===== src/rtl/axis_pkt_fifo.sv =====
// Packet-aware AXIS FIFO with optional store-and-forward gating.
// Sits behind the delay unit, absorbs its bursts and reports fill level
// and the number of complete packets held.
module axis_pkt_fifo #(
    parameter int unsigned DATA_WIDTH = 64,
    parameter int unsigned KEEP_WIDTH = 8,
    parameter int unsigned ADDR_WIDTH = 5,
    parameter int unsigned STORE_FWD  = 1
) (
    input  logic                  clk,
    input  logic                  reset_,
    input  logic [DATA_WIDTH-1:0] axis_m_tdata,
    input  logic [KEEP_WIDTH-1:0] axis_m_tkeep,
    input  logic                  axis_m_tlast,
    input  logic                  axis_m_tvalid,
    output logic                  axis_m_tready,
    output logic [DATA_WIDTH-1:0] axis_s_tdata,
    output logic [KEEP_WIDTH-1:0] axis_s_tkeep,
    output logic                  axis_s_tlast,
    output logic                  axis_s_tvalid,
    input  logic                  axis_s_tready,
    output logic [ADDR_WIDTH:0]   level,
    output logic [ADDR_WIDTH:0]   pkt_count,
    output logic                  full,
    output logic                  empty
);

    localparam int unsigned WORD_W = DATA_WIDTH + KEEP_WIDTH + 1;
    localparam int unsigned DEPTH_WORDS = 1 << ADDR_WIDTH;
    localparam logic [ADDR_WIDTH:0] DEPTH = {1'b1, {ADDR_WIDTH{1'b0}}};
    localparam logic [ADDR_WIDTH:0] LVL_ONE = (ADDR_WIDTH + 1)'(1);
    localparam logic [ADDR_WIDTH-1:0] PTR_ONE = ADDR_WIDTH'(1);

    logic [WORD_W-1:0]     mem [DEPTH_WORDS];

    logic [ADDR_WIDTH-1:0] wr_ptr_q, rd_ptr_q;
    logic [ADDR_WIDTH:0]   level_q, level_d;
    logic [ADDR_WIDTH:0]   pkt_count_q, pkt_count_d;
    logic                  active_q, active_d;   // head packet partly delivered
    logic                  valid_q, valid_d;
    logic                  ready_q, ready_d;
    logic                  full_q, full_d;
    logic                  empty_q, empty_d;

    logic                  wr_en, rd_en;
    logic                  pkt_inc, pkt_dec;
    logic [WORD_W-1:0]     rd_word;

    // Handshakes and next-state for level, packet count and output flags
    always_comb begin
        wr_en   = axis_m_tvalid && ready_q;
        rd_en   = valid_q && axis_s_tready;
        rd_word = mem[rd_ptr_q];
        pkt_inc = wr_en && axis_m_tlast;
        pkt_dec = rd_en && rd_word[0];

        level_d = level_q;
        if (wr_en && !rd_en) begin
            level_d = level_q + LVL_ONE;
        end else if (rd_en && !wr_en) begin
            level_d = level_q - LVL_ONE;
        end

        pkt_count_d = pkt_count_q;
        if (pkt_inc && !pkt_dec && pkt_count_q != DEPTH) begin
            pkt_count_d = pkt_count_q + LVL_ONE;
        end else if (pkt_dec && !pkt_inc && pkt_count_q != '0) begin
            pkt_count_d = pkt_count_q - LVL_ONE;
        end

        active_d = active_q;
        if (rd_en) begin
            active_d = !rd_word[0];
        end

        full_d  = (level_d == DEPTH);
        empty_d = (level_d == '0);
        ready_d = !full_d;

        // Full override lets packets longer than the FIFO degrade to cut-through;
        // active keeps valid up mid-packet once the gate has opened.
        if (STORE_FWD != 0) begin
            valid_d = !empty_d && ((pkt_count_d != '0) || full_d || active_d);
        end else begin
            valid_d = !empty_d;
        end
    end

    // Pointer, counter and registered flag state
    always_ff @(posedge clk or negedge reset_) begin
        if (!reset_) begin
            wr_ptr_q    <= '0;
            rd_ptr_q    <= '0;
            level_q     <= '0;
            pkt_count_q <= '0;
            active_q    <= 1'b0;
            valid_q     <= 1'b0;
            ready_q     <= 1'b0;
            full_q      <= 1'b0;
            empty_q     <= 1'b1;
        end else begin
            if (wr_en) begin
                wr_ptr_q <= wr_ptr_q + PTR_ONE;
            end
            if (rd_en) begin
                rd_ptr_q <= rd_ptr_q + PTR_ONE;
            end
            level_q     <= level_d;
            pkt_count_q <= pkt_count_d;
            active_q    <= active_d;
            valid_q     <= valid_d;
            ready_q     <= ready_d;
            full_q      <= full_d;
            empty_q     <= empty_d;
        end
    end

    // Storage array, no reset needed
    always_ff @(posedge clk) begin
        if (wr_en) begin
            mem[wr_ptr_q] <= {axis_m_tdata, axis_m_tkeep, axis_m_tlast};
        end
    end

    // Output word is zeroed whenever nothing is presented
    always_comb begin
        {axis_s_tdata, axis_s_tkeep, axis_s_tlast} = valid_q ? rd_word : '0;
        axis_s_tvalid = valid_q;
        axis_m_tready = ready_q;
        level         = level_q;
        pkt_count     = pkt_count_q;
        full          = full_q;
        empty         = empty_q;
    end

endmodule


===== config.mk =====
export PLATFORM = asap7
export DESIGN_NAME = axis_pkt_fifo
export DESIGN_NICKNAME = d
export VERILOG_FILES = /design/src/rtl/axis_pkt_fifo.sv
export SDC_FILE = /design/constraint.sdc
export NUM_CORES = 2
export LEC_CHECK = 0
export ABC_CLOCK_PERIOD_IN_PS = 490
export BUFFER_PORTS_ARGS = -buffer_cell BUFx2_ASAP7_75t_R
export CORE_MARGIN = 1
export CORE_UTILIZATION = 60
export CORNER = TC
export DETAILED_ROUTE_END_ITERATION = 10
export PLACE_DENSITY = 0.9
export SETUP_SLACK_MARGIN = 2.0
export SLEW_MARGIN = 20
export SYNTH_ARGS = -nofsm -noshare
export SYNTH_HDL_FRONTEND = slang
export SYNTH_SLANG_ARGS = --single-unit

===== constraint.sdc =====
# times in ps, capacitances in fF
create_clock -name clk -period 490 [get_ports clk]
set_input_delay 49 -clock clk [delete_from_list [all_inputs] [get_ports clk]]
set_output_delay 49 -clock clk [all_outputs]
set_load 3 [all_outputs]

# [After elaboration in Yosys (flattened, before gate mapping)]
# Memories as Yosys holds them, arrays and structs flattened.
# Cells that the tools add are included.
[totals] ff_bits=27 ram_bits=2336 input_bits=77 output_inout_bits=89 n_memories=1
[op_classes] add_sub_neg=6 eq_ne=2 muxes=8 reduce_logical=23
[mem_list] memory="mem" words=32 word_bits=73 rd=1 rd_clocked_by_memory_dff=0 write_ports=1 line_no="34" rtl="logic [WORD_W-1:0] mem [DEPTH_WORDS];"
[ops] cell="two-way mux 73 bit" n=1
[ops] cell="two-way mux 6 bit" n=4
[ops] cell="adder 6 x 1 -> 6 bit, second input constant" n=2
[ops] cell="nonzero test 6 bit" n=2
[ops] cell="subtractor 6 x 1 -> 6 bit, second input constant" n=2
[ops] cell="logical AND 1 bit" n=11
[ops] cell="adder 5 x 1 -> 5 bit, second input constant" n=2
[ops] cell="logical NOT 1 bit" n=7
[ops] cell="== test 6 bit, second input constant" n=1
[ops] cell="logical NOT 6 bit" n=1
[ops] cell="!= test 6 bit, second input constant" n=1
[ops] cell="two-way mux 1 bit" n=3
[ops] cell="logical OR 1 bit" n=2

# [Logic depth before layout (Yosys ltp)]
[depth] word_depth=11 mapped_depth=12

# [Worst setup path before layout]
# Ideal clock, no wire load.
[synth_timing] kind="reg-to-output" from="reg rd_ptr_q[0]" to="out axis_s_tdata[17]" arrival_time_ps=373.3 required_ps=441.0 slack_ps=67.7 path_stages_with_launch=12 cell_sequence="DFFASRHQNx1 BUFx12f BUFx8 BUFx2 BUFx2 BUFx2 NAND2x1 OA211x2 OR3x1 AND3x1 OR3x1 OA211x2"
[synth_via] elab_chain_cells=2
[synth_rtl] item="from (decl)" line_no="36" rtl="logic [ADDR_WIDTH-1:0] wr_ptr_q, rd_ptr_q;"
[synth_rtl] item="from (signal assigned)" line_no="106" rtl="rd_ptr_q <= rd_ptr_q + PTR_ONE;"
[synth_rtl] item="memory read (32 x 73 bit)"
[synth_rtl] item="two-way mux 73 bit" line_no="127" rtl="{axis_s_tdata, axis_s_tkeep, axis_s_tlast} = valid_q ? rd_word : '0;"
[synth_rtl] item="to (decl)" line_no="17" rtl="output logic [DATA_WIDTH-1:0] axis_s_tdata,"
# No other way between the ends.

# [Worst setup path in the final report]
[layout_timing] from="reg rd_ptr_q[1]" to="out axis_s_tdata[38]"
# The elaborated chain is that of the path after synthesis.

==> impl_summary.txt <==
----------------------------------------------------
[Run status]
  Outcome ... complete, but fails checks
  Violated checks ... negative setup slack

[Final layout]
  Area overhead of the layout relative to synthesis ... 5.98%
  Share of final-layout standard cells stronger than drive strength 1 ... 17.5%
  Most common library cell in the layout ignoring fill and taps ... AO21x1_ASAP7_75t_R
  Number of nets in the layout ... between 10k and 15k
  Multi-input logic area ... approximately 760 um^2
  Most frequent cells in the layout ... AO21x1_ASAP7_75t_R (2419), DFFHQNx1_ASAP7_75t_R (2336), NOR2x1_ASAP7_75t_R (2279)
  Fillers ... roughly 11k
  Fin cells ... ~13k
  Antenna fix cells ... 0
  Area taken by flip-flops and latches ... slightly below 700 um^2

[Timing]
  Max Freq ... 1580 MHz
  Final Worst Setup Slack ... -142 ps
  Setup repair after global routing missed its margin ... true
  Total negative setup slack ... -5145 ps
  Final-report max-slew violation count ... 0
  Final Hold Fails ... 0
  Worst-Margin Slew ... between 200 and 300 ps
  Tcrit/Tclk final ... 129%
  Max-Slew Margin vs Limit ... between 10% and 20%
  Setup violators final ... 74
  Worst Clk Skew ... 15.6 ps
  Hold Slack ... ~15 ps
  Final critical path time including I/O delays and setup ... approximately 630 ps

[Pwr]
  Leakage power figure ... about 1400 nW
  Power per cell area ... 20500 mW/mm^2
  Peak supply drop ... 8.26 mV

[Logic synthesis]
  Netlist area before placement ... around 0.0016 mm^2
  Number of unique standard cell types used by synthesis ... 34
  Most area-consuming cells after synthesis ... DFFHQNx1_ASAP7_75t_R (43%), AO21x1_ASAP7_75t_R (13%), NOR2x1_ASAP7_75t_R (12%)
  Synth Flop Type ... DFFHQNx1_ASAP7_75t_R
  Fraction of synthesized cell area taken by the top area cell type ... a little over two fifths
  Part of the Yosys area used for sequential elements ... between 40% and 50%
  Count of mapped cells out of synthesis ... roughly 13k
  Synth warnings ... 1
  Cell type with the highest aggregate area in the netlist ... DFFHQNx1_ASAP7_75t_R
  Fraction of synthesis flops using an asynchronous set or reset pin ... around 1.1%
  Mean instance size in the synthesized netlist ... around 0.12 um^2
  Synth Register Bits ... roughly 2.4k

[Floorplan]
  Count of boundary I/O pins ... roughly 170
  Die Footprint ... approximately 0.0029 mm^2
  Die width ... approximately 54 um
  Initial cell density of the core ... just over 60%
  Die height ... around 54 um
  Core area ... ~0.0026 mm^2
  Number of standard-cell rows in the floorplan ... 190

[Clock network]
  TritonCTS clock tree ... done
  Clock network latency to the later pin of the worst-skew pair ... between 100 and 150 ps
  Buffers from clock root to sink, at most ... 3
  CTS sink count ... around 2.4k
  Clk pin slew, worst setup/hold paths ... about 22 ps
  Count of H-tree levels built during CTS ... 3
  Cts bufs inserted ... ~110
  CTS root buf ... BUFx16f_ASAP7_75t_R

[Routing]
  Total DRC errors in the routed layout ... 0
  Routed WL per cell ... about 2.8 um
  Number of iterations in the first detailed-routing pass ... 6
  Routed WL ... approximately 37000 um
  Average vias per placed instance ... 8.47
  Routed Antenna Nets ... 0
  Overall via count from detail_route ... roughly 110k
  DRT iter0 DRCs ... ~3.2k

[Setup path]
  Reg2Reg Setup Slack ... -24 ps
  Crit path to ... axis_s_tdata[38]
  Worst path cell trace ... BUFx6f -> INVx6 -> BUFx16f -> OA211x2 -> OR3x1 -> AND3x1 -> OR3x1 -> OA211x2 -> BUFx6f
  CP max FO ... 103
  Slowest CP cell ... OA211x2_ASAP7_75t_R
  Type of origin of the critical path ... flop
  Stage delay of the slowest cell on the critical path ... about 100 ps
  Data arrival at the endpoint of the critical path ... roughly 580 ps
  Capture instance of the worst register-to-register path ... axis_s_tvalid
  Required arrival time at the worst endpoint ... about 440 ps
  Startpoint of the most critical register-to-register path ... rd_ptr_q[0]
  Startpoint of the worst setup timing path ... rd_ptr_q[1]
  Setup Crit Path Kind ... flop to output pin
  Reg2reg path depth ... 15
  Setup crit end kind ... output pin

[Global route]
  Largest net degree at the start of global routing ... roughly 110
  Global-route wire length before repair ... around 54000 um
  Vias in the first global route ... just under 100k
  Remaining global-route overflow ... 0
  Global-route usage over all layers ... between 10 and 15%

[Worst hold path]
  Min-Delay Path Class ... input pin to flop

[Placement]
  Final HPWL from detailed placement ... approximately 20000 um
  Pre-CTS WS ... ~28 ps
  Total instance count after detailed placement ... approximately 13k
  Gpl congestion ... between 0.5 and 0.6
  Port Buf Inserts ... approximately 170

[Flow run]
  Max-cap viol count ... 0

----------------------------------------------------
[Yosys cell counts (2+ instances only)]
cell type	count
INVx1_ASAP7_75t_R	1197
AND5x1_ASAP7_75t_R	3
BUFx2_ASAP7_75t_R	1248
OR4x1_ASAP7_75t_R	4
OAI21x1_ASAP7_75t_R	6
INVx2_ASAP7_75t_R	2
OA211x2_ASAP7_75t_R	1171
DFFASRHQNx1_ASAP7_75t_R	27
AND4x1_ASAP7_75t_R	10
AND2x2_ASAP7_75t_R	28
AO21x1_ASAP7_75t_R	2419
AOI21x1_ASAP7_75t_R	2
BUFx12f_ASAP7_75t_R	3
OR3x1_ASAP7_75t_R	661
AND3x1_ASAP7_75t_R	385
NAND2x1_ASAP7_75t_R	1175
OR2x2_ASAP7_75t_R	7
XNOR2x2_ASAP7_75t_R	14
AO33x2_ASAP7_75t_R	2
OA21x2_ASAP7_75t_R	68
NOR2x1_ASAP7_75t_R	2279
DFFHQNx1_ASAP7_75t_R	2336
BUFx6f_ASAP7_75t_R	2
NOR3x1_ASAP7_75t_R	5
[state kept, by name, indices dropped and copies added, names as in the netlist]
name,count
wr_ptr_q,5
axis_m_tready,1
pkt_count,6
active_q,1
empty,1
axis_s_tvalid,1
mem,2336
level,6
full,1
rd_ptr_q,5
[stage by stage]
| step | utilization (%) | instance area, um^2 | power (mW) |
|---|---|---|---|
| 3_5_place_dp | 59.5 | 1570 | 28.3 |
| 3_3_place_gp | 59.5 | 1570 | 28.1 |
| 6_report | 64.0 | 1690 | 34.6 |
| 5_1_grt | 64.0 | 1690 | 35.5 |
| 2_1_floorplan | - | 1600 | 26.4 |
| 4_1_cts | 63.0 | 1660 | 33.6 |
[power breakdown]
group          internal (mW)  switching [mW]
combinational           9.00            7.24
sequential              11.2            2.34
clock                   2.84            2.05
[critical path: cells and delay by family, from the launching register on]
family          cells  cell delay, ps
simple gates        3              77
buf+inv             4             100
compound gates      2             148
flops               1              59
[layout make-up]
cell class	instances	share of cell area, %
inverters	1199	3.12
clock buffers	179	3.65
multi-input cells	8247	45.0
repair buffers	682	5.92
clock inverters	36	0.356
tie cells	27	0.0699
repair inverters	1	0.00345
well taps	572	0.987
flip-flops and latches	2363	40.9
[worst min-delay path by stage]
stage / startpoint / end / slack [ps] / cells past startpoint
final: axis_m_tdata[44] / mem[14][53] / 15 / 3
after CTS: axis_m_tdata[53] / mem[2][62] / 0.008 / 3
after detailed placement: mem[31][71] / mem[31][71] / 54 / 1
after global placement: mem[31][71] / mem[31][71] / 53 / 1
after global routing: axis_m_tdata[44] / mem[11][53] / 12 / 3
after floorplan: reset_ / empty / 22 / 0
[cells by family (layout without fill, tap and decap cells)]
kind of cell	count (synthesis)	count (layout)	synth area share [%]
xor gates and xnor gates	14	14	0.141
other	1	27	0.00274
and+or+nand+nor	4561	4561	25.1
AOI/OAI and AO/OA	3672	3672	22.4
buffers and inverters	2453	2097	9.07
DFF	2363	2363	43.3
[per-layer routing]
metal / share of wire (%) / track usage, % / wire, um / up-vias
M1: - / - / - / 41898
M2: 30 / 34.8 / 11200 / 60112
M3: 50 / 30.6 / 18500 / 9999
M4: 18 / 3.46 / 6710 / 727
M5: 2.2 / 2.08 / 830 / 20
M6: 0.056 / 0 / 21 / 4
M7: 0.019 / 0.0135 / 7 / -
[repair_timing]
item / in CTS / in global routing
setup buffers: 27 / 42
hold buffers: 98 / 0
pin swaps: 31 / 74
resized for setup: 198 / 294
cloned: 23 / 63
setup endpoints to repair: 73 / 74
endpoints found under the hold margin: 2291 / 0
Power figures use the tool's default switching activity.
